Note: the PDK is modified. The flow below ran on ASAP7 with modified .lib files, in which the cells' delays, pin capacitances and power were randomly rescaled. The results are therefore not those of the original ASAP7. The other PDK files (.lef, .gds, wire RC) are unchanged.

<file path="src/rtl/fsm_cmd_sequencer_pkg.sv">
// Shared encodings for the fsm_dut command sequencer: commands driven to
// fsm_dut, fsm_dut state codes, and the sequencer's own phase enum.
package fsm_seq_pkg;

   localparam logic [1:0] CMD_IDLE     = 2'b00;
   localparam logic [1:0] CMD_START    = 2'b01;
   localparam logic [1:0] CMD_WAIT     = 2'b10;
   localparam logic [1:0] CMD_COMPLETE = 2'b11;

   localparam logic [1:0] ST_IDLE     = 2'b00;
   localparam logic [1:0] ST_PROCESS  = 2'b01;
   localparam logic [1:0] ST_WAIT     = 2'b10;
   localparam logic [1:0] ST_COMPLETE = 2'b11;

   typedef enum logic [2:0] {
      S_IDLE,
      S_START,
      S_WAIT,
      S_COMPLETE,
      S_RETURN,
      S_RESP
   } seq_state_t;

endpackage

</file>
<file path="src/rtl/fsm_cmd_sequencer_if.sv">
// Request/response valid-ready bundle between a traffic consumer (master)
// and the command sequencer (slave).
interface fsm_cmd_sequencer_if #(
   parameter int DATA_WIDTH = 8
);
   logic                  req_valid;
   logic                  req_ready;
   logic [DATA_WIDTH-1:0] req_data;
   logic                  rsp_valid;
   logic                  rsp_ready;
   logic [DATA_WIDTH-1:0] rsp_data;
   logic                  rsp_error;

   modport master (
      output req_valid, req_data, rsp_ready,
      input  req_ready, rsp_valid, rsp_data, rsp_error
   );

   modport slave (
      input  req_valid, req_data, rsp_ready,
      output req_ready, rsp_valid, rsp_data, rsp_error
   );
endinterface

</file>
<file path="src/rtl/fsm_cmd_sequencer_watchdog.sv">
// Per-phase timeout: a down-counter reloaded on phase entry; expires when it
// reaches terminal count while the phase target is still unmet.
module fsm_seq_watchdog #(
   parameter int TIMEOUT = 16
) (
   input  logic clk,
   input  logic reset_n,
   input  logic clear,
   input  logic met,
   output logic expired
);
   localparam int            CW      = $clog2(TIMEOUT);
   localparam logic [CW-1:0] TC_LOAD = CW'(TIMEOUT - 1);

   logic [CW-1:0] remain;

   always_ff @(posedge clk) begin
      if (!reset_n || clear) begin
         remain <= TC_LOAD;
      end else if (!met && remain != '0) begin
         remain <= remain - CW'(1);
      end
   end

   // a target met on the terminal cycle wins over the timeout
   assign expired = (remain == '0) && !met;

endmodule

</file>
<file path="src/rtl/fsm_cmd_sequencer.sv">
// Initiator-side driver for fsm_dut: walks one request word through the
// START/WAIT/COMPLETE/RETURN command sequence and reports the captured result.
//
// state      | meaning
// S_IDLE     | req_ready high, waiting for a request word
// S_START    | enable + CMD_START, waiting for fsm_dut PROCESS
// S_WAIT     | CMD_WAIT, waiting for fsm_dut WAIT
// S_COMPLETE | CMD_COMPLETE, waiting for COMPLETE with valid; captures data_out
// S_RETURN   | CMD_IDLE, waiting for IDLE with done
// S_RESP     | response held on rsp_* until consumer accepts
module fsm_cmd_sequencer
   import fsm_seq_pkg::*;
#(
   parameter int DATA_WIDTH = 8,
   parameter int TIMEOUT    = 16
) (
   input  logic                  clk,
   input  logic                  reset_n,
   fsm_cmd_sequencer_if.slave    bus,
   output logic                  fsm_enable,
   output logic [1:0]            fsm_input,
   output logic [DATA_WIDTH-1:0] fsm_data,
   input  logic [1:0]            fsm_state,
   input  logic [DATA_WIDTH-1:0] fsm_data_out,
   input  logic                  fsm_valid,
   input  logic                  fsm_done,
   output logic [7:0]            err_count
);

   seq_state_t            state;
   logic [DATA_WIDTH-1:0] req_word;
   logic                  met;
   logic                  in_phase;
   logic                  expired;
   logic                  phase_timeout;

   always_comb begin
      met = 1'b0;
      case (state)
         S_START:    met = (fsm_state == ST_PROCESS);
         S_WAIT:     met = (fsm_state == ST_WAIT);
         S_COMPLETE: met = (fsm_state == ST_COMPLETE) && fsm_valid;
         S_RETURN:   met = (fsm_state == ST_IDLE) && fsm_done;
         default:    met = 1'b0;
      endcase
   end

   assign in_phase      = state inside {S_START, S_WAIT, S_COMPLETE, S_RETURN};
   // the counter still sits at terminal count on the first S_RESP cycle
   assign phase_timeout = in_phase && expired;

   fsm_seq_watchdog #(
      .TIMEOUT(TIMEOUT)
   ) u_watchdog (
      .clk    (clk),
      .reset_n(reset_n),
      .clear  (!in_phase || met),
      .met    (met),
      .expired(expired)
   );

   always_ff @(posedge clk) begin
      if (!reset_n) begin
         state         <= S_IDLE;
         req_word      <= '0;
         bus.req_ready <= 1'b0;
         bus.rsp_valid <= 1'b0;
         bus.rsp_data  <= '0;
         bus.rsp_error <= 1'b0;
         fsm_enable    <= 1'b0;
         fsm_input     <= CMD_IDLE;
         fsm_data      <= '0;
         err_count     <= '0;
      end else begin
         case (state)
            S_IDLE: begin
               bus.req_ready <= 1'b1;
               if (bus.req_valid && bus.req_ready) begin
                  req_word      <= bus.req_data;
                  fsm_data      <= bus.req_data;
                  bus.req_ready <= 1'b0;
                  fsm_enable    <= 1'b1;
                  fsm_input     <= CMD_START;
                  state         <= S_START;
               end
            end
            S_START: if (met) begin
               fsm_input <= CMD_WAIT;
               state     <= S_WAIT;
            end
            S_WAIT: if (met) begin
               fsm_input <= CMD_COMPLETE;
               state     <= S_COMPLETE;
            end
            S_COMPLETE: if (met) begin
               // result is staged now; it is only presented once rsp_valid rises
               bus.rsp_data  <= fsm_data_out;
               bus.rsp_error <= (fsm_data_out != req_word);
               fsm_input     <= CMD_IDLE;
               state         <= S_RETURN;
            end
            S_RETURN: if (met) begin
               fsm_enable    <= 1'b0;
               bus.rsp_valid <= 1'b1;
               state         <= S_RESP;
            end
            S_RESP: if (bus.rsp_ready) begin
               bus.rsp_valid <= 1'b0;
               bus.req_ready <= 1'b1;
               if (bus.rsp_error && err_count != 8'hFF) begin
                  err_count <= err_count + 8'd1;
               end
               state <= S_IDLE;
            end
            default: state <= S_IDLE;
         endcase

         if (phase_timeout) begin
            bus.rsp_valid <= 1'b1;
            bus.rsp_error <= 1'b1;
            bus.rsp_data  <= '0;
            fsm_enable    <= 1'b0;
            fsm_input     <= CMD_IDLE;
            state         <= S_RESP;
         end
      end
   end

endmodule

</file>
<file path="src/flat_wrapper.sv">
// flat-port wrapper written by rule: the top's interface ports become plain ports
module fsm_cmd_sequencer_flat import fsm_seq_pkg::*;
#(
   parameter int DATA_WIDTH = 8,
   parameter int TIMEOUT    = 16
)
  (clk, reset_n, fsm_enable, fsm_input, fsm_data, fsm_state, fsm_data_out, fsm_valid, fsm_done, err_count, bus_req_valid, bus_req_data, bus_rsp_ready, bus_req_ready, bus_rsp_valid, bus_rsp_data, bus_rsp_error);
  fsm_cmd_sequencer_if #(.DATA_WIDTH(DATA_WIDTH)) bus_i ();
  input  logic clk;
  input  logic reset_n;
  output logic fsm_enable;
  output logic [1:0] fsm_input;
  output logic [DATA_WIDTH-1:0] fsm_data;
  input  logic [1:0] fsm_state;
  input  logic [DATA_WIDTH-1:0] fsm_data_out;
  input  logic fsm_valid;
  input  logic fsm_done;
  output logic [7:0] err_count;
  input wire logic [$bits(bus_i.req_valid)-1:0] bus_req_valid;
  input wire logic [$bits(bus_i.req_data)-1:0] bus_req_data;
  input wire logic [$bits(bus_i.rsp_ready)-1:0] bus_rsp_ready;
  output wire logic [$bits(bus_i.req_ready)-1:0] bus_req_ready;
  output wire logic [$bits(bus_i.rsp_valid)-1:0] bus_rsp_valid;
  output wire logic [$bits(bus_i.rsp_data)-1:0] bus_rsp_data;
  output wire logic [$bits(bus_i.rsp_error)-1:0] bus_rsp_error;
  assign bus_i.req_valid = bus_req_valid;
  assign bus_i.req_data = bus_req_data;
  assign bus_i.rsp_ready = bus_rsp_ready;
  assign bus_req_ready = bus_i.req_ready;
  assign bus_rsp_valid = bus_i.rsp_valid;
  assign bus_rsp_data = bus_i.rsp_data;
  assign bus_rsp_error = bus_i.rsp_error;
  fsm_cmd_sequencer #(.DATA_WIDTH(DATA_WIDTH), .TIMEOUT(TIMEOUT)) u_core (.clk(clk), .reset_n(reset_n), .bus(bus_i), .fsm_enable(fsm_enable), .fsm_input(fsm_input), .fsm_data(fsm_data), .fsm_state(fsm_state), .fsm_data_out(fsm_data_out), .fsm_valid(fsm_valid), .fsm_done(fsm_done), .err_count(err_count));
endmodule
</file>
<file path="config.mk">
export PLATFORM = asap7
export DESIGN_NAME = fsm_cmd_sequencer_flat
export DESIGN_NICKNAME = d
export VERILOG_FILES = /design/src/rtl/fsm_cmd_sequencer_pkg.sv /design/src/rtl/fsm_cmd_sequencer_if.sv /design/src/rtl/fsm_cmd_sequencer_watchdog.sv /design/src/rtl/fsm_cmd_sequencer.sv /design/src/flat_wrapper.sv
export SDC_FILE = /design/constraint.sdc
export NUM_CORES = 1
export LEC_CHECK = 0
export ABC_AREA = 1
export BC_NLDM_LIB_FILES = /design/modified/asap7sc7p5t_AO_RVT_FF_nldm_211120.lib /design/modified/asap7sc7p5t_INVBUF_RVT_FF_nldm_220122.lib /design/modified/asap7sc7p5t_OA_RVT_FF_nldm_211120.lib /design/modified/asap7sc7p5t_SIMPLE_RVT_FF_nldm_211120.lib /design/modified/asap7sc7p5t_SEQ_RVT_FF_nldm_220123.lib
export BUFFER_PORTS_ARGS = -buffer_cell BUFx2_ASAP7_75t_R
export CAP_MARGIN = 20
export CORE_MARGIN = 0.5
export CORE_UTILIZATION = 43
export CORNER = BC
export DETAILED_ROUTE_END_ITERATION = 12
export PLACE_DENSITY = 0.73
export SETUP_SLACK_MARGIN = 2.0
export SYNTH_ARGS = -nofsm -noshare
export SYNTH_HDL_FRONTEND = slang
export SYNTH_SLANG_ARGS = --single-unit
</file>
<file path="constraint.sdc">
# times in ps, capacitances in fF
create_clock -name clk -period 144 [get_ports clk]
set_input_delay 14.4 -clock clk [delete_from_list [all_inputs] [get_ports clk]]
set_output_delay 14.4 -clock clk [all_outputs]
set_load 2 [all_outputs]
</file>
<file path="asap7_excerpts/config.mk">
# Some lines of asap7/config.mk
# The design's config.mk overrides what is set with ?=.
export DONT_USE_CELLS          = *x1p*_ASAP7* *xp*_ASAP7*
export DONT_USE_CELLS          += SDF* ICG*
export IO_PLACER_H             ?= M4
export IO_PLACER_V             ?= M5
export MIN_ROUTING_LAYER       ?= M2
export MIN_CLK_ROUTING_LAYER   ?= M4
export MAX_ROUTING_LAYER       ?= M7
</file>
<file path="asap7_excerpts/tech.lef">
# Some lines of asap7/lef/asap7_tech_1x_201209.lef
LAYER M1
  TYPE ROUTING ;
  DIRECTION VERTICAL ;
  PITCH 0.036 ;
  WIDTH 0.018 ;
END M1
LAYER M2
  TYPE ROUTING ;
  DIRECTION HORIZONTAL ;
  WIDTH 0.018 ;
  PITCH 0.045 0.036 ;
END M2
LAYER M3
  TYPE ROUTING ;
  DIRECTION VERTICAL ;
  PITCH 0.036 ;
  WIDTH 0.018 ;
END M3
LAYER M4
  TYPE ROUTING ;
  DIRECTION HORIZONTAL ;
  PITCH 0.048 ;
  WIDTH 0.024 ;
END M4
LAYER M5
  TYPE ROUTING ;
  DIRECTION VERTICAL ;
  PITCH 0.048 ;
  WIDTH 0.024 ;
END M5
LAYER M6
  TYPE ROUTING ;
  DIRECTION HORIZONTAL ;
  PITCH 0.064 ;
  WIDTH 0.032 ;
END M6
LAYER M7
  TYPE ROUTING ;
  DIRECTION VERTICAL ;
  PITCH 0.064 ;
  WIDTH 0.032 ;
  TYPE ROUTING ;
  DIRECTION VERTICAL ;
END M7
# Some lines of asap7/lef/asap7sc7p5t_28_R_1x_220121a.lef
SITE asap7sc7p5t
  CLASS CORE ;
  SIZE 0.054 BY 0.270 ;
END asap7sc7p5t
</file>
<file path="asap7_excerpts/setRC.tcl">
# Some lines of asap7/setRC.tcl
# Resistance in kohm and capacitance in fF, per um of wire. Final timing uses extracted values instead.
set_layer_rc -layer M2 -resistance 4.62311E-02 -capacitance 1.84542E-01
set_layer_rc -layer M3 -resistance 3.63251E-02 -capacitance 1.53955E-01
set_layer_rc -layer M4 -resistance 2.03083E-02 -capacitance 1.89434E-01
set_layer_rc -layer M5 -resistance 1.93005E-02 -capacitance 1.71593E-01
set_layer_rc -layer M6 -resistance 1.18619E-02 -capacitance 1.76146E-01
set_layer_rc -layer M7 -resistance 1.25311E-02 -capacitance 1.47030E-01
set_wire_rc -signal -resistance 3.23151E-02 -capacitance 1.73323E-01
set_wire_rc -clock -resistance 5.13971E-02 -capacitance 1.44549E-01
</file>
<file path="asap7_excerpts/modified/cells.lib">
/* Modified .lib (not the original ASAP7 values) */
/* Excerpt of the modified library that the flow read. Cells: for some kinds of gate, the type with
   the most instances after synthesis of the first run. Some cells of the worst setup path after
   layout of the first run are included. Some of that path's arcs have their delay table, with only
   the index points near the path's slews and loads. Further tables are examples, with their first
   few index points only. Units and nominal conditions, the same in each file, are given once. Other
   cells, attributes and tables are omitted. */
/* /design/modified/asap7sc7p5t_AO_RVT_FF_nldm_211120.lib (modified) */
library (asap7sc7p5t_AO_RVT_FF_nldm_211120) {
  delay_model : table_lookup;
  capacitive_load_unit (1,ff);
  leakage_power_unit : "1pW";
  time_unit : "1ps";
  voltage_unit : "1V";
  nom_voltage : 0.77;
  lu_table_template (delay_template_7x7_x1) {
    variable_1 : input_net_transition;
    variable_2 : total_output_net_capacitance;
  }
  power_lut_template (power_template_7x7_x1) {
    variable_1 : input_transition_time;
    variable_2 : total_output_net_capacitance;
  }
  cell (AOI21x1_ASAP7_75t_R) {
    area : 0.11664;
    leakage_power () {
      value : 100.183;
    }
    pin (Y) {
      direction : output;
      function : "(!A1 * !B) + (!A2 * !B)";
      max_capacitance : 23.04;
      timing () {
        related_pin : "A1";
        timing_sense : negative_unate;
        timing_type : combinational;
        cell_rise (delay_template_7x7_x1) {
          index_1 ("5, 10, 20");
          index_2 ("0.36, 0.72, 1.44, 2.88, 5.76");
          values ( \
            "3.5212, 4.13258, 5.29746, 7.532, 11.8918", \
            "4.07593, 4.75559, 5.94065, 8.19834, 12.5835", \
            "4.83488, 5.61748, 7.01469, 9.51599, 13.9503" \
          );
        }
      }
      internal_power () {
        related_pin : "B";
        when : "(!A1 * !A2)";
        rise_power (power_template_7x7_x1) {
          index_1 ("5, 10, 20");
          index_2 ("0.36, 0.72");
          values ( \
            "0.347536, 0.352653", \
            "0.341687, 0.344526", \
            "0.34623, 0.347245" \
          );
        }
      }
    }
    pin (A1) {
      direction : input;
      capacitance : 0.867853;
      rise_capacitance : 0.856296;
      fall_capacitance : 0.867853;
    }
    pin (A2) {
      direction : input;
      capacitance : 0.762839;
      rise_capacitance : 0.762188;
      fall_capacitance : 0.762839;
    }
    pin (B) {
      direction : input;
      capacitance : 0.869134;
      rise_capacitance : 0.869134;
      fall_capacitance : 0.867391;
    }
  }
}
/* /design/modified/asap7sc7p5t_INVBUF_RVT_FF_nldm_220122.lib (modified) */
library (asap7sc7p5t_INVBUF_RVT_FF_nldm_211120) {
  lu_table_template (delay_template_7x7_x1) {
    variable_1 : input_net_transition;
    variable_2 : total_output_net_capacitance;
  }
  power_lut_template (power_template_7x7_x1) {
    variable_1 : input_transition_time;
    variable_2 : total_output_net_capacitance;
  }
  cell (BUFx3_ASAP7_75t_R) {
    area : 0.08748;
    pin (Y) {
      direction : output;
      function : "A";
      max_capacitance : 92.16;
      timing () {
        related_pin : "A";
        timing_sense : positive_unate;
        timing_type : combinational;
        cell_rise (delay_template_7x7_x1) {
          index_1 ("10, 20");
          index_2 ("1.44, 2.88");
          values ( \
            "12.734, 14.3343", \
            "15.3507, 16.9702" \
          );
        }
      }
    }
    pin (A) {
      direction : input;
      capacitance : 0.464654;
      rise_capacitance : 0.464555;
      fall_capacitance : 0.464654;
    }
  }
  cell (BUFx6f_ASAP7_75t_R) {
    area : 0.1458;
    leakage_power () {
      value : 440.972;
    }
    pin (Y) {
      direction : output;
      function : "A";
      max_capacitance : 184.32;
    }
    pin (A) {
      direction : input;
      capacitance : 0.893217;
      rise_capacitance : 0.893217;
      fall_capacitance : 0.890845;
    }
  }
  cell (INVx1_ASAP7_75t_R) {
    area : 0.04374;
    leakage_power () {
      value : 69.4725;
    }
    pin (Y) {
      direction : output;
      function : "!A";
      max_capacitance : 46.08;
      internal_power () {
        related_pin : "A";
        rise_power (power_template_7x7_x1) {
          index_1 ("5, 10, 20");
          index_2 ("0.72, 1.44, 2.88");
          values ( \
            "0.12333, 0.127019, 0.130045", \
            "0.118746, 0.120966, 0.123212", \
            "0.120347, 0.121214, 0.121938" \
          );
        }
      }
    }
    pin (A) {
      direction : input;
      capacitance : 0.444415;
      rise_capacitance : 0.444391;
      fall_capacitance : 0.444415;
    }
  }
  cell (INVx2_ASAP7_75t_R) {
    area : 0.05832;
    pin (Y) {
      direction : output;
      function : "!A";
      max_capacitance : 92.16;
      timing () {
        related_pin : "A";
        timing_sense : negative_unate;
        timing_type : combinational;
        cell_fall (delay_template_7x7_x1) {
          index_1 ("5, 10, 20");
          index_2 ("1.44, 2.88, 5.76");
          values ( \
            "3.62415, 5.02558, 7.76717", \
            "4.52701, 6.23721, 9.03685", \
            "5.69255, 7.97498, 11.4623" \
          );
        }
      }
    }
    pin (A) {
      direction : input;
      capacitance : 0.858293;
      rise_capacitance : 0.857669;
      fall_capacitance : 0.858293;
    }
  }
}
/* /design/modified/asap7sc7p5t_OA_RVT_FF_nldm_211120.lib (modified) */
library (asap7sc7p5t_OA_RVT_FF_nldm_211120) {
  lu_table_template (delay_template_7x7_x1) {
    variable_1 : input_net_transition;
    variable_2 : total_output_net_capacitance;
  }
  cell (OA211x2_ASAP7_75t_R) {
    area : 0.11664;
    leakage_power () {
      value : 153.818;
    }
    pin (Y) {
      direction : output;
      function : "(A1 * B * C) + (A2 * B * C)";
      max_capacitance : 92.16;
      timing () {
        related_pin : "A1";
        timing_sense : positive_unate;
        timing_type : combinational;
        cell_rise (delay_template_7x7_x1) {
          index_1 ("5, 10");
          index_2 ("1.44, 2.88, 5.76");
          values ( \
            "18.0039, 20.6865, 25.1171", \
            "19.3242, 21.9178, 26.3697" \
          );
        }
      }
    }
    pin (A1) {
      direction : input;
      capacitance : 0.514108;
      rise_capacitance : 0.509807;
      fall_capacitance : 0.514108;
    }
    pin (A2) {
      direction : input;
      capacitance : 0.541898;
      rise_capacitance : 0.541564;
      fall_capacitance : 0.541898;
    }
    pin (B) {
      direction : input;
      capacitance : 0.415166;
      rise_capacitance : 0.415166;
      fall_capacitance : 0.408776;
    }
    pin (C) {
      direction : input;
      capacitance : 0.424898;
      rise_capacitance : 0.424898;
      fall_capacitance : 0.417185;
    }
  }
}
/* /design/modified/asap7sc7p5t_SIMPLE_RVT_FF_nldm_211120.lib (modified) */
library (asap7sc7p5t_SIMPLE_RVT_FF_nldm_250407) {
  lu_table_template (delay_template_7x7) {
    variable_1 : input_net_transition;
    variable_2 : total_output_net_capacitance;
  }
  cell (AND2x2_ASAP7_75t_R) {
    area : 0.08748;
    cell_leakage_power : 185.521;
    leakage_power () {
      value : 185.521;
    }
    pin (Y) {
      direction : output;
      function : "(A * B)";
      max_capacitance : 92.16;
      timing () {
        related_pin : "A";
        timing_sense : positive_unate;
        timing_type : combinational;
        cell_rise (delay_template_7x7) {
          index_1 ("5, 10");
          index_2 ("1.44, 2.88");
          values ( \
            "11.4346, 13.3926", \
            "12.1979, 14.154" \
          );
        }
      }
    }
    pin (A) {
      direction : input;
      capacitance : 0.412835;
      rise_capacitance : 0.412835;
      fall_capacitance : 0.404592;
    }
    pin (B) {
      direction : input;
      capacitance : 0.421218;
      rise_capacitance : 0.420581;
      fall_capacitance : 0.421218;
    }
  }
  cell (NAND2x1_ASAP7_75t_R) {
    area : 0.08748;
    cell_leakage_power : 131.441;
    leakage_power () {
      value : 131.441;
    }
    pin (Y) {
      direction : output;
      function : "(!A) + (!B)";
      max_capacitance : 46.08;
      timing () {
        related_pin : "A";
        timing_sense : negative_unate;
        timing_type : combinational;
        cell_fall (delay_template_7x7) {
          index_1 ("5, 10, 20");
          index_2 ("0.72, 1.44, 2.88");
          values ( \
            "5.10234, 6.4523, 9.09351", \
            "5.87405, 7.37278, 10.0494", \
            "6.86821, 8.59702, 11.6521" \
          );
        }
      }
    }
    pin (A) {
      direction : input;
      capacitance : 0.895553;
      rise_capacitance : 0.895553;
      fall_capacitance : 0.867607;
    }
    pin (B) {
      direction : input;
      capacitance : 0.896856;
      rise_capacitance : 0.89552;
      fall_capacitance : 0.896856;
    }
  }
  cell (NOR2x1_ASAP7_75t_R) {
    area : 0.08748;
    cell_leakage_power : 80.7363;
    leakage_power () {
      value : 80.7363;
    }
    pin (Y) {
      direction : output;
      function : "(!A * !B)";
      max_capacitance : 46.08;
    }
    pin (A) {
      direction : input;
      capacitance : 1.04586;
      rise_capacitance : 1.01064;
      fall_capacitance : 1.04586;
    }
    pin (B) {
      direction : input;
      capacitance : 1.06002;
      rise_capacitance : 1.06002;
      fall_capacitance : 1.05814;
    }
  }
  cell (NOR2x2_ASAP7_75t_R) {
    area : 0.1458;
    pin (Y) {
      direction : output;
      function : "(!A * !B)";
      max_capacitance : 92.16;
      timing () {
        related_pin : "B";
        timing_sense : negative_unate;
        timing_type : combinational;
        cell_rise (delay_template_7x7) {
          index_1 ("5, 10, 20, 40");
          index_2 ("1.44, 2.88");
          values ( \
            "4.68942, 6.21352", \
            "5.75987, 7.37622", \
            "7.12829, 9.26934", \
            "8.96457, 11.74" \
          );
        }
      }
    }
    pin (A) {
      direction : input;
      capacitance : 2.02398;
      rise_capacitance : 1.95723;
      fall_capacitance : 2.02398;
    }
    pin (B) {
      direction : input;
      capacitance : 2.13752;
      rise_capacitance : 2.13752;
      fall_capacitance : 2.13347;
    }
  }
  cell (XOR2x2_ASAP7_75t_R) {
    area : 0.16038;
    cell_leakage_power : 209.768;
    leakage_power () {
      value : 209.768;
    }
    pin (Y) {
      direction : output;
      function : "(A * !B) + (!A * B)";
      max_capacitance : 92.16;
      timing () {
        related_pin : "A";
        timing_sense : non_unate;
        timing_type : combinational;
        cell_rise (delay_template_7x7) {
          index_1 ("5, 10");
          index_2 ("1.44, 2.88");
          values ( \
            "18.0726, 20.0952", \
            "19.2206, 21.2465" \
          );
        }
      }
    }
    pin (A) {
      direction : input;
      capacitance : 0.926118;
      rise_capacitance : 0.854409;
      fall_capacitance : 0.926118;
    }
    pin (B) {
      direction : input;
      capacitance : 1.00602;
      rise_capacitance : 1.00602;
      fall_capacitance : 0.999936;
    }
  }
}
/* /design/modified/asap7sc7p5t_SEQ_RVT_FF_nldm_220123.lib (modified) */
library (asap7sc7p5t_SEQ_RVT_FF_nldm_220123) {
  lu_table_template (delay_template_7x7) {
    variable_1 : input_net_transition;
    variable_2 : total_output_net_capacitance;
  }
  power_lut_template (passive_power_template_7x1) {
    variable_1 : input_transition_time;
  }
  cell (DFFHQNx1_ASAP7_75t_R) {
    area : 0.2916;
    leakage_power () {
      value : 319.48;
    }
    pin (QN) {
      direction : output;
      function : "IQN";
      max_capacitance : 46.08;
      timing () {
        related_pin : "CLK";
        timing_sense : non_unate;
        timing_type : rising_edge;
        cell_fall (delay_template_7x7) {
          index_1 ("20, 40, 80");
          index_2 ("1.44, 2.88, 5.76");
          values ( \
            "43.2357, 49.4693, 59.0401", \
            "47.4706, 53.7028, 63.2734", \
            "53.0585, 59.2871, 68.8663" \
          );
        }
      }
    }
    pin (CLK) {
      direction : input;
      capacitance : 0.480249;
      rise_capacitance : 0.476053;
      fall_capacitance : 0.480249;
      internal_power () {
        when : "(!D * !QN)";
        fall_power (passive_power_template_7x1) {
          index_1 ("5, 10, 20");
          values ( \
            "0.70074, 0.695084, 0.69005" \
          );
        }
      }
    }
    pin (D) {
      direction : input;
      capacitance : 0.571642;
      rise_capacitance : 0.571642;
      fall_capacitance : 0.569716;
    }
    ff (IQN,IQNN) {
      clocked_on : "CLK";
      next_state : "!D";
    }
  }
}
</file>
# results with the modified .lib
* After elaboration in Yosys (flattened, before gate mapping)
Cells that the tools add are included.
Storage, ports and cells: logic and storage cells 97, bits of input ports 24, output and inout port bits 30, flip-flop bits (word level) 37
Cells by class: add/subtract/negate cells 2, reduce and logical (&&, ||, !) cells 34, bitwise operators 1, muxes and demuxes 27, eq/ne operators 22
Operators with widths (count):
- 3-bit two-way mux | 7
- 3-bit case mux with 6 select lines | 1
- 3-bit by 1-bit != test with 1-bit output (second input constant) | 5
- 6-bit AND reduction | 2
- 4-bit nonzero test | 3
- 1-bit two-way mux | 10
- 2-bit by 1-bit != test with 1-bit output (second input constant) | 5
- 3-bit AND reduction | 3
- 8-bit by 1-bit adder with 8-bit output (second input constant) | 1
- 2-bit two-way mux | 4
- 8-bit != test | 1
- 8-bit != test (second input constant) | 1
- 2-bit case mux with 4 select lines | 1
- 2-bit AND reduction | 4
- 2-bit nonzero test | 4
- 1-bit logical AND | 7
- 3-bit by 2-bit == test with 1-bit output (second input constant) | 2
- 3-bit == test (second input constant) | 2
- 1-bit case mux with 2 select lines | 3
- 5-bit AND reduction | 1
- 2-bit == test (second input constant) | 2
- 4-bit zero test | 1
- 1-bit case mux with 4 select lines | 1
- 4-bit by 1-bit subtractor with 4-bit output (second input constant) | 1
- other kinds (11) | 14

* Logic depth before layout (Yosys ltp)
Gate-level depths: netlist of the first run.
depth in word-level cells 8, depth in mapped cells 11

* By module
A second synthesis of the first run with hierarchy kept.
Second synthesis, totals: cells, all modules 269, area total of the unflattened synthesis 34.540 um^2
Modules (own cells, without submodules):
- fsm_cmd_sequencer | cells an instance 239, area each 30.749 um^2, seq. area each 9.623 um^2, times used 1
- fsm_seq_watchdog | cells an instance 30, area each 3.791 um^2, seq. area each 1.166 um^2, times used 1

* Worst setup path before layout of the first run
Ideal clock, no wire load.
path kind register to register, start point register u_core.state[2], end point register u_core.bus.rsp_data[2] (netlist name), data arrival time 132.9 ps, setup slack -5.0 ps, cell stages (with the launch flop) 11, path buffers 2, library setup time 16.1 ps, period minus slack after synthesis 149.0 ps, cell sequence DFFHQNx1 > BUFx6f > INVx3 > NOR2x1 > NAND2x1 > AOI21x1 > AOI211x1 > AOI21x1 > INVx3 > BUFx12f > NOR2x2
On the way: word-level cells in the longest chain between the ends 6, elaborated cells between the ends (all ways) 11, classes of those cells eq/ne (4); mux (1); reduce/logical (6)
Ends and longest elaborated chain:
- start, declared | RTL line fsm_cmd_sequencer.sv:30 | seq_state_t state;
- start signal, assigned | RTL line fsm_cmd_sequencer.sv:64 | state <= S_IDLE;
- start signal, assigned | RTL line fsm_cmd_sequencer.sv:84 | state <= S_START;
- start signal, assigned | RTL line fsm_cmd_sequencer.sv:89 | state <= S_WAIT;
- 3-bit == test, or another cell as far along | RTL line fsm_cmd_sequencer.sv:39, fsm_cmd_sequencer.sv:48
- 1-bit case mux with 4 select lines | RTL line fsm_cmd_sequencer.sv:39 | case (state)
- 1-bit zero test | RTL line fsm_cmd_sequencer_watchdog.sv:26 | assign expired = (remain == '0) && !met;
- 1-bit logical AND | RTL line fsm_cmd_sequencer_watchdog.sv:26
- 1-bit logical AND | RTL line fsm_cmd_sequencer.sv:50 | assign phase_timeout = in_phase && expired;
- 2-bit OR reduction (no line)
Parallel ways exist; a longest one is shown, timed or not. A chain may end at the register's enable or synchronous reset.

* Final worst setup path of the first run
start point register u_core.state[1], end point register u_core.fsm_input[0]
On the way: word-level cells in the longest chain between the ends 6, elaborated cells between the ends (all ways) 18, classes of those cells eq/ne (8); mux (2); reduce/logical (8)
Ends and longest elaborated chain:
- parallel branches: the longest is 6 deep, another holds 5-bit AND reduction
- end signal, assigned | RTL line fsm_cmd_sequencer.sv:71 | fsm_input <= CMD_IDLE;
- end signal, assigned | RTL line fsm_cmd_sequencer.sv:83 | fsm_input <= CMD_START;
- end signal, assigned | RTL line fsm_cmd_sequencer.sv:88 | fsm_input <= CMD_WAIT;
- end, declared | RTL line fsm_cmd_sequencer.sv:21 | output logic [1:0] fsm_input,
Several ways; the timed one is not identified.

* The excerpt's cells in the synthesized netlist of the first run
Cells by type:
- INVx1 | count 60, area of all instances 2.624 um^2
- DFFHQNx1 | count 37, area of all instances 10.789 um^2
- AOI21x1 | count 32, area of all instances 3.732 um^2
- NOR2x1 | count 25, area of all instances 2.187 um^2
- NAND2x1 | count 22, area of all instances 1.925 um^2
- XOR2x2 | count 11, area of all instances 1.764 um^2
- OA211x2 | count 10, area of all instances 1.166 um^2
- NOR2x2 | count 7, area of all instances 1.021 um^2
- BUFx6f | count 6, area of all instances 0.875 um^2
- AND2x2 | count 5, area of all instances 0.437 um^2
- INVx2 | count 2, area of all instances 0.117 um^2
- BUFx3 | count 1, area of all instances 0.087 um^2
- other types (15) | count 55, area of all instances 6.619 um^2
- total | count 273, area of all instances 33.344 um^2

* Slew, load and delay along the final worst setup path of the first run
Loads are pin plus wire capacitance. Wire resistance can move a delay away from a plain table lookup.
Launch: path kind register to register, launch clock arrival 35.2 ps
Arcs:
- DFFHQNx1 | arc CLK to QN, edge in and out rise to fall, wire delay to the input 0.0 ps, slew at the input 25.9 ps, load 3.41 fF, arc delay 52.4 ps
- BUFx6f | arc A to Y, edge in and out fall to fall, wire delay to the input 0.1 ps, slew at the input 30.1 ps, load 7.16 fF, arc delay 20.0 ps
- NOR2x2 | arc B to Y, edge in and out fall to rise, wire delay to the input 0.9 ps, slew at the input 10.8 ps, load 1.84 fF, arc delay 6.3 ps
- NAND2x1 | arc A to Y, edge in and out rise to fall, wire delay to the input 0.1 ps, slew at the input 7.9 ps, load 1.08 fF, arc delay 6.2 ps
- AOI21x1 | arc A1 to Y, edge in and out fall to rise, wire delay to the input 0.1 ps, slew at the input 8.5 ps, load 2.80 fF, arc delay 7.8 ps
- BUFx3 | arc A to Y, edge in and out rise to rise, wire delay to the input 0.2 ps, slew at the input 12.8 ps, load 1.82 fF, arc delay 13.9 ps
- NAND2x2 | arc A to Y, edge in and out rise to fall, wire delay to the input 0.1 ps, slew at the input 7.0 ps, load 1.41 fF, arc delay 5.3 ps
- AOI21x1 | arc A2 to Y, edge in and out fall to rise, wire delay to the input 0.1 ps, slew at the input 6.0 ps, load 2.65 fF, arc delay 7.4 ps
- INVx1 | arc A to Y, edge in and out rise to fall, wire delay to the input 0.2 ps, slew at the input 12.3 ps, load 0.81 fF, arc delay 5.3 ps
- AOI21x1 | arc A2 to Y, edge in and out fall to rise, wire delay to the input 0.1 ps, slew at the input 6.0 ps, load 1.00 fF, arc delay 5.0 ps
- INVx2 | arc A to Y, edge in and out rise to fall, wire delay to the input 0.1 ps, slew at the input 7.5 ps, load 0.98 fF, arc delay 3.6 ps
- AOI21x1 | arc A1 to Y, edge in and out fall to rise, wire delay to the input 0.1 ps, slew at the input 3.7 ps, load 0.68 fF, arc delay 3.9 ps
At the end point: data arrival time 174.5 ps, data required time 172.2 ps, setup slack -2.3 ps

# results with the modified .lib
==> results of run 1 <==
## synthesized netlist by cell type, drive strengths merged
master and count:
AND3 5, AOI221 1, NAND3 2, AOI22 4, NOR2 32, INV 64, XOR2 11, BUF 14
AND2 5, NAND2 23, DFFHQN 37, XNOR2 1, AO31 2, AND4 3, OA21 8, AOI21 32
AOI211 6, NOR3 2, OA211 10, AO21 11
## what timing repair did
item	4_1_cts	5_1_grt
setup buffers	1	5
gates resized for setup	7	11
endpoints found under the setup margin	26	28
pin swaps	9	18
hold buffers	21	0
cloned	0	1
hold endpoints to repair	20	0
## sequential cells by signal, indices dropped and copies added (netlist names)
register and cells:
u_core.bus.req_ready 1, u_core.bus.rsp_data 8, u_core.bus.rsp_error 1, u_core.bus.rsp_valid 1
u_core.err_count 8, u_core.fsm_data 8, u_core.fsm_enable 1, u_core.fsm_input 2
u_core.state 3, u_core.u_watchdog.remain 4
## tightest hold or removal path, stage by stage
cell and delay, ps:
BUFx2 10, BUFx2 18, AND3x1 11
## per-stage QoR
step / area (um^2) / instances
after floorplan: 33.7 / 273
after global placement: 40.6 / 406
after detailed placement: 40.6 / 406
after CTS: 43.9 / 436
after global routing: 44.8 / 442
final: 44.8 / 442
## logic make-up after synthesis
logic type | after synthesis
AO/OA/AOI/OAI | 74
flip-flops | 37
XOR/XNOR | 12
buffers and inverters | 78
AND/OR/NAND/NOR | 72
## power by group
part / internal, uW / leakage, uW / switching, uW
combinational: 393 / 0.0370 / 344
clock: 257 / 0.00219 / 136
sequential: 453 / 0.0125 / 25.3
## area by class of cell
class,count,area [um^2],share of cell area
clock buffer,7,1.24,0.0277
clock inverter,1,0.146,0.00325
inverter,64,3.05,0.0680
multi-input combinational,158,18.7,0.418
sequential,37,10.8,0.241
tap,64,1.87,0.0417
timing repair buffer,110,8.89,0.199
timing repair inverter,1,0.0875,0.00195
## final timing paths
check                      startpoint             endpoint
setup reg to reg      u_core.state[1]  u_core.fsm_input[0]
setup / recovery      u_core.state[1]  u_core.fsm_input[0]
hold reg to reg   u_core.err_count[7]  u_core.err_count[7]
hold / removal                reset_n  u_core.err_count[4]
## routing by layer
layer,track usage,vias up,wire length [um],share of wire
M1,-,1059,-,-
M2,0.186,1294,254,0.42
M3,0.155,103,290,0.48
M4,0.0244,28,42,0.070
M5,0.0210,0,14,0.023
M6,0,0,0,0
M7,0,-,0,0
## layout by cell type, fill, tap and decap left out
cell / count
AND2x2: 3
AND2x4: 2
AND3x1: 5
AND4x1: 3
AO21x1: 11
AO31x2: 2
AOI211x1: 6
AOI21x1: 32
AOI221x1: 1
AOI22x1: 4
BUFx2: 79
BUFx24: 2
BUFx3: 30
BUFx6f: 6
DFFHQNx1: 37
INVx1: 54
INVx2: 8
INVx4: 1
INVx5: 1
INVx6: 1
INVx8: 1
NAND2x1: 17
NAND2x2: 6
NAND3x1: 1
NAND3x2: 1
NOR2x1: 24
NOR2x2: 8
NOR3x1: 1
NOR3x2: 1
OA211x2: 10
OA21x2: 8
XNOR2x2: 1
XOR2x2: 11
==> flow_metrics.py, run 1 <==
metrics = {
    "status": {
        "status": "finished, violations left",
        "violations": "setup timing",
    },
    "setup_path": {
        "required_ps": 172,
        "start_kind": "flop",
        "cp_slowest_cell": "DFFHQNx1",
        "rr_worst_depth": 11,
        "cp-end-kind": "flop",
        "cp_top_family": "flip-flops",
        "worst-path-buf-inv": 4,
        "cp.arrival_ps": 174,
        "criticalPathCategory": "flop to flop",
        "crit_fanout": 4,
        "crit_top_cell": "AOI21x1",
        "cpPeakStageDelay_ps": 52,
        "r2r_setup_slack_ps": -2,
        "path_depth": 11,
        "crit_chain": "BUFx6f, NOR2x2, NAND2x1, AOI21x1, BUFx3, NAND2x2, AOI21x1, INVx1, AOI21x1, INVx2, AOI21x1",
    },
    "routing": {
        "routed_via_density": 5.62,
        "drtIter0Drc": 18,
        "routed_wl_um": 601,
        "wire_per_inst_um": 1.36,
        "first_pass_iters": 4,
        "postRouteAntennaNets": 0,
        "num_vias": 2484,
        "drc": 0,
    },
    "logic_synthesis": {
        "yosysUniqueCellTypes": 27,
        "yosysWarnings": 1,
        "ys_seq_elements": 37,
        "synth_compound_area_frac": 0.269,
        "synthXorXnorAreaFrac": 0.0577,
        "synthTopCellsByArea": "DFFHQNx1, AOI21x1, INVx1, NOR2x1, NAND2x1",
        "syn-num-nets": 297,
        "synthSimpleGateAreaFrac": 0.213,
        "ys_seq_area_frac": 0.324,
        "synth_area_um2": 33.3,
        "synthCells": 273,
        "synth_largest_area_cell": "DFFHQNx1",
        "avgSynthCellArea_um2": 0.122,
        "synthAdderAreaFrac": 0,
        "netlist.area_leader.share": 0.324,
        "synth_comb_area_leader": "compound AO/OA/AOI/OAI gates",
    },
    "floorplanning": {
        "pin_count": 54,
        "dieHeight_um": 9.81,
        "die_w_um": 9.81,
        "placementRows": 32,
        "dieArea_um2": 96.1,
        "core_um2": 75.6,
        "initial_core_util": 0.441,
    },
    "final_layout": {
        "diodes": 0,
        "drive_gt1_frac": 0.481,
        "nNetsFinal": 401,
        "fin_util": 0.593,
        "fillCellCount": 408,
        "area_growth_pct": 34.4,
    },
    "global_route": {
        "grt_use_total": 0.0795,
        "grt_pass1_vias": 2364,
        "grt_pass1_wl_mm": 1.01,
        "gr-total-overflow": 0,
        "grt_max_degree": 19,
    },
    "clock_tree": {
        "clock-sinks": 37,
        "clkLatencyLatePin_ps": 36,
        "clockRootBuffer": "BUFx2",
        "cts.path.max_buffers": 2,
        "cts_tree": "built",
        "clk_pin_slew_ps": 26,
        "htree_levels": 2,
        "cts_buffers": 5,
    },
    "timing": {
        "rsz0062_at_grt": "true",
        "finalSetupTns_ps": -12.1,
        "tightest_slew_ps": 38.4,
        "fmax_mhz": 6830,
        "setup_viol": 12,
        "finalMaxSlewViolations": 0,
        "holdWs_ps": 3.43,
        "hold_viol_final": 0,
        "min_period_ps": 146,
        "post-route-period-util": 1.02,
        "slew_headroom": 0.880,
        "finClkSkew_ps": 3.54,
        "worst_slack_ps": -2.31,
    },
    "placement": {
        "pre_cts_slack_ps": -4.74,
        "globalplace.congestion": 0.542,
        "numPortBuffers": 53,
        "dp_hpwl_um": 461,
    },
    "power": {
        "p_leak_uw": 0.0517,
        "power_uw": 1610,
        "p_per_area_mw_per_mm2": 35900,
        "ir_worst_vdd_mv": 11.2,
    },
    "flow_run": {
        "cap_violations": 0,
    },
    "min_path": {
        "worstHoldPathCells": 3,
        "hold_class": "primary input to flop",
    },
}
(Power assumes the default switching activity.)
==> inputs of run 2 (changes only) <==
- BUFFER_PORTS_ARGS: -buffer_cell BUFx2_ASAP7_75t_R -> not set
- DONT_BUFFER_PORTS: not set -> 1
- PLACE_DENSITY: 0.73 -> 0.66
# results with the modified .lib
==> flow_metrics.py, run 2 (synthesis gave the netlist of run 1 again) <==
metrics = {
    "status": {
        "status": "completed",
    },
    "setup_path": {
        "required_ps": 172,
        "crit_fanout": 5,
        "cp.arrival_ps": 170,
        "criticalPathCategory": "flop to flop",
        "cp-end-kind": "flop",
        "start_kind": "flop",
    },
    "clock_tree": {
        "clock-sinks": 37,
        "clk_pin_slew_ps": 24,
        "cts_tree": "built",
        "htree_levels": 2,
        "clkLatencyLatePin_ps": 35,
        "cts_buffers": 5,
        "clockRootBuffer": "BUFx2",
        "cts.path.max_buffers": 2,
    },
    "final_layout": {
        "drive_gt1_frac": 0.436,
        "diodes": 0,
        "final_cell_mix": "INVx1, BUFx2, BUFx3, DFFHQNx1, AOI21x1",
        "ff_latch_area_um2": 10.8,
        "mostFrequentLayoutCell": "INVx1",
        "fillCellCount": 389,
        "final_area_um2": 42.5,
        "nNetsFinal": 381,
        "area_growth_pct": 27.5,
        "fin_util": 0.562,
        "multi_input_area_um2": 18.4,
        "reg.largest.list": "u_core.bus.rsp_data: 8 flops, u_core.err_count: 8 flops, u_core.fsm_data: 8 flops",
    },
    "placement": {
        "dp_hpwl_um": 453,
        "numPortBuffers": 0,
        "placed_cell_area_um2": 37.6,
        "globalplace.congestion": 0.532,
        "pre_cts_slack_ps": -4.90,
    },
    "floorplanning": {
        "core_um2": 75.6,
        "die_w_um": 9.81,
        "dieArea_um2": 96.1,
        "pin_count": 54,
        "initial_core_util": 0.441,
        "placementRows": 32,
        "dieHeight_um": 9.81,
    },
    "timing": {
        "worst_slack_ps": 2.02,
        "min_period_ps": 142,
        "post-route-period-util": 0.986,
        "slew_headroom": 0.856,
        "tightest_slew_ps": 46.1,
        "hold_viol_final": 0,
        "rsz0062_at_grt": "true",
        "fmax_mhz": 7040,
        "finalSetupTns_ps": 0,
        "finClkSkew_ps": 3.08,
        "setup_viol": 0,
        "finalMaxSlewViolations": 0,
    },
    "global_route": {
        "grt_pass1_wl_mm": 1.02,
        "grt_pass1_vias": 2380,
        "grt_max_degree": 19,
        "grt_use_total": 0.0804,
        "gr-total-overflow": 0,
    },
    "power": {
        "ir_worst_vdd_mv": 7.81,
        "p_per_area_mw_per_mm2": 33700,
        "p_leak_uw": 0.0486,
    },
    "min_path": {
        "hold_class": "primary input to flop",
    },
    "routing": {
        "drc": 0,
        "num_vias": 2458,
        "routed_wl_um": 603,
        "wire_per_inst_um": 1.43,
        "first_pass_iters": 4,
        "routed_via_density": 5.82,
        "drtIter0Drc": 43,
        "postRouteAntennaNets": 0,
    },
    "flow_run": {
        "cap_violations": 0,
    },
}
## run 2: changes by cell type in the layout (fill, tap and decap cells not counted), sizes merged
cell  previous run  this run
BUF            117        97
## run 2: cell type report
type,instances,share of cell area
timing repair buffer,91,0.183
multi-input combinational,158,0.434
clock buffer,6,0.0113
sequential,37,0.254
clock inverter,2,0.00343
inverter,64,0.0707
tap,64,0.0439
## run 2: layer usage
metal,up-vias,track usage,routed length (um)
M2,1278,0.179,238
M3,116,0.163,296
M7,-,0,0
M6,0,0,1
M5,2,0.0236,26
M4,42,0.0244,41
M1,1020,-,-
## run 2: power breakdown
group	internal, uW	switching [uW]	total [uW]	leakage (uW)
clock network	78.8	122	201	0.000741
registers	453	24.0	477	0.0125
logic	414	342	757	0.0353
total	946	488	1430	0.0486
## run 2: repair_timing
item	in CTS	in global routing
resized for setup	1	10
endpoints found under the setup margin	22	30
pin swaps	0	9
setup buffers	5	3
endpoints found under the hold margin	30	0
hold buffers	42	0
## run 2: metrics by stage
stage                     std cells  power [uW]  hold WS [ps]
final                           422        1430          3.68
after global routing            422        1480          2.47
after CTS                       419        1410          1.31
after detailed placement        364        1160          12.8
after global placement          364        1150          12.3
after floorplan                 273         988          13.4
## run 2: worst paths after layout
check	depth (start not counted)	slack (ps)	start	to
worst max-delay path	8	2	u_core.state[2]	u_core.u_watchdog.remain[0]
worst min-delay path	8	4	fsm_valid	u_core.state[0]
worst max register to register	8	2	u_core.state[2]	u_core.u_watchdog.remain[0]
worst min register to register	1	33	u_core.err_count[6]	u_core.err_count[6]
## run 2: worst max-delay path, stage by stage (launching register included)
cell and delay [ps]:
DFFHQNx1 52, BUFx6f 19, AND3x1 9, AOI21x1 8
AOI211x1 14, INVx2 11, BUFx3 13, AOI211x1 3
INVx1 5
==> inputs of run 3 (changes only) <==
- ABC_AREA: 1 -> not set
# results with the modified .lib
==> flow_metrics.py, run 3 <==
metrics = {
    "status": {
        "status": "finished, violations left",
        "violations": "setup timing",
    },
    "logic_synthesis": {
        "avgSynthCellArea_um2": 0.125,
        "ys_seq_elements": 37,
        "synth_common_cells": "INVx1, DFFHQNx1, NAND2x1",
        "yosysUniqueCellTypes": 29,
        "ys_seq_area_frac": 0.377,
        "synthCells": 229,
        "synth-main-ff-cell": "DFFHQNx1",
        "syn-num-nets": 253,
        "synthTopCellsByArea": "DFFHQNx1, OA211x2, NAND2x1, INVx1, XNOR2x2",
        "synth_area_um2": 28.6,
        "netlist.area_leader.share": 0.377,
        "synth_largest_area_cell": "DFFHQNx1",
        "async_reset_ff_frac": 0,
        "synth.most_common_cell": "INVx1",
        "yosysWarnings": 1,
    },
    "power": {
        "p_per_area_mw_per_mm2": 35200,
        "p_leak_uw": 0.0518,
        "ir_worst_vdd_mv": 8.41,
    },
    "setup_path": {
        "cp.arrival_ps": 196,
        "cp_slowest_cell": "DFFHQNx1",
        "crit_end": "u_core.state[0]",
        "start_kind": "flop",
        "required_ps": 172,
        "r2r_start": "u_core.state[1]",
        "timing.rr.end": "u_core.state[0]",
        "crit_fanout": 4,
        "crit_chain": "BUFx6f, AND4x1, OA21x2, OA31x2, OA211x2, OA31x2",
        "crit_top_cell": "OA31x2",
        "criticalPathCategory": "flop to flop",
        "rr_worst_depth": 6,
        "r2r_setup_slack_ps": -24,
        "cp-end-kind": "flop",
        "cpPeakStageDelay_ps": 51,
        "crit_start": "u_core.state[1]",
    },
    "timing": {
        "tightest_slew_ps": 48.0,
        "post-route-period-util": 1.17,
        "rsz0062_at_grt": "true",
        "finClkSkew_ps": 3.08,
        "min_period_ps": 168,
        "fmax_mhz": 5940,
        "worst_slack_ps": -24.4,
        "slew_headroom": 0.850,
        "hold_viol_final": 0,
        "finalMaxSlewViolations": 0,
        "setup_viol": 36,
        "finalSetupTns_ps": -683,
    },
    "floorplanning": {
        "pin_count": 54,
        "core_um2": 65.6,
        "dieArea_um2": 83.9,
        "placementRows": 30,
        "die_w_um": 9.16,
        "initial_core_util": 0.436,
        "dieHeight_um": 9.16,
    },
    "final_layout": {
        "reg.largest.list": "u_core.bus.rsp_data: 8 flops, u_core.err_count: 8 flops, u_core.fsm_data: 8 flops",
        "area_growth_pct": 37.9,
        "mostFrequentLayoutCell": "BUFx3",
        "nNetsFinal": 344,
        "diodes": 0,
        "final_cell_count_no_fill": 381,
        "ff_latch_area_um2": 10.8,
        "final_cell_mix": "BUFx3, INVx1, BUFx2, DFFHQNx1, NAND2x1",
        "multi_input_area_um2": 15.1,
        "fillCellCount": 355,
        "drive_gt1_frac": 0.502,
    },
    "routing": {
        "postRouteAntennaNets": 0,
        "wire_per_inst_um": 1.52,
        "routed_via_density": 5.94,
        "wl_m2_um": 211,
        "drtIter0Drc": 41,
        "wl_m4_um": 44,
        "num_vias": 2263,
        "drc": 0,
        "routed_wl_um": 581,
        "m3_length_um": 301,
        "first_pass_iters": 4,
    },
    "placement": {
        "dp_hpwl_um": 409,
        "placedCellCount": 330,
        "globalplace.congestion": 0.531,
        "numPortBuffers": 0,
    },
    "global_route": {
        "grt_use_total": 0.0847,
        "grt_pass1_vias": 2318,
        "gr-total-overflow": 0,
        "grt_max_degree": 24,
        "grt_pass1_wl_um": 929,
    },
    "clock_tree": {
        "cts_tree": "built",
        "clk_pin_slew_ps": 25,
        "clockRootBuffer": "BUFx2",
        "htree_levels": 2,
        "clkLatencyLatePin_ps": 36,
        "cts.path.max_buffers": 2,
        "clock-sinks": 37,
        "cts_buffers": 5,
    },
    "flow_run": {
        "cap_violations": 0,
    },
    "min_path": {
        "hold_class": "primary input to flop",
    },
}
==> run 3: cell types whose count changed in the layout (fill, tap and decap cells not counted), sizes merged, moves of 6 or more <==
cell,change
OA211,+13
OR3,+7
NOR2,-27
XOR2,-11
XNOR2,+11
AND2,+6
AOI211,-6
INV,-24
NAND2,+7
OAI21,+10
AOI21,-30
BUF,+6
==> run 3: cells by family (layout without fill, tap and decap cells) <==
family,after synthesis,in the layout,synth area share
xor+xnor,12,12,0.0683
flops,37,37,0.377
compound gates,51,52,0.208
buf+inv,55,146,0.111
simple gates,74,74,0.236
==> run 3: worst min-delay path by stage <==
| stage | depth (start not counted) | endpoint | start |
|---|---|---|---|
| finish | 2 | u_core.err_count[1] | reset_n |
| detailed placement | 1 | u_core.bus.req_ready | reset_n |
| CTS | 2 | u_core.bus.req_ready | reset_n |
| global placement | 1 | u_core.bus.req_ready | reset_n |
| global route | 2 | u_core.bus.req_ready | reset_n |
| floorplan | 2 | u_core.u_watchdog.remain[0] | reset_n |
==> run 3: what timing repair did <==
item | in CTS | in global routing
cloned | 1 | 2
hold buffers | 34 | 0
setup endpoints to repair | 35 | 37
setup buffers | 3 | 3
hold endpoints to repair | 36 | 0
pin swaps | 10 | 5
gates resized for setup | 4 | 7
==> run 3: metrics by stage <==
stage	hold WS, ps	area (um^2)	power, uW	worst slack (ps)	utilization
global route	0.442	39.5	1430	-29.7	0.602
detailed placement	15.4	34.4	1040	-29.3	0.524
floorplan	19.6	28.9	889	-38.3	-
finish	1.60	39.5	1390	-24.4	0.602
global placement	15.0	34.4	1040	-27.7	0.524
CTS	0.582	38.7	1360	-24.9	0.589
==> run 3: area by class of cell <==
cell class | instances | share of cell area
well taps | 60 | 0.0443
inverters | 42 | 0.0469
multi-input cells | 138 | 0.382
repair buffers | 96 | 0.222
clock inverters | 1 | 0.00813
flip-flops and latches | 37 | 0.273
clock buffers | 7 | 0.0233
==> run 3: worst max-delay path: cells and delay by family (launching register included) <==
family	cells	cell delay, ps
AOI/OAI and AO/OA	4	74
DFF	1	51
and+or+nand+nor	1	19
buffers and inverters	1	16
==> run 3: power by group <==
part           switching (uW)  total (uW)  internal (uW)
Clock                     130         307            178
Sequential               27.4         480            452
Combinational             232         601            369
==> run 3: layer usage <==
layer | global-route usage | up-vias | part of all wire
M5 | 0.0325 | 0 | 0.043
M6 | 0 | 0 | 0
M1 | - | 933 | -
M7 | 0 | - | 0
M4 | 0.0326 | 42 | 0.076
M3 | 0.177 | 112 | 0.52
M2 | 0.168 | 1176 | 0.36
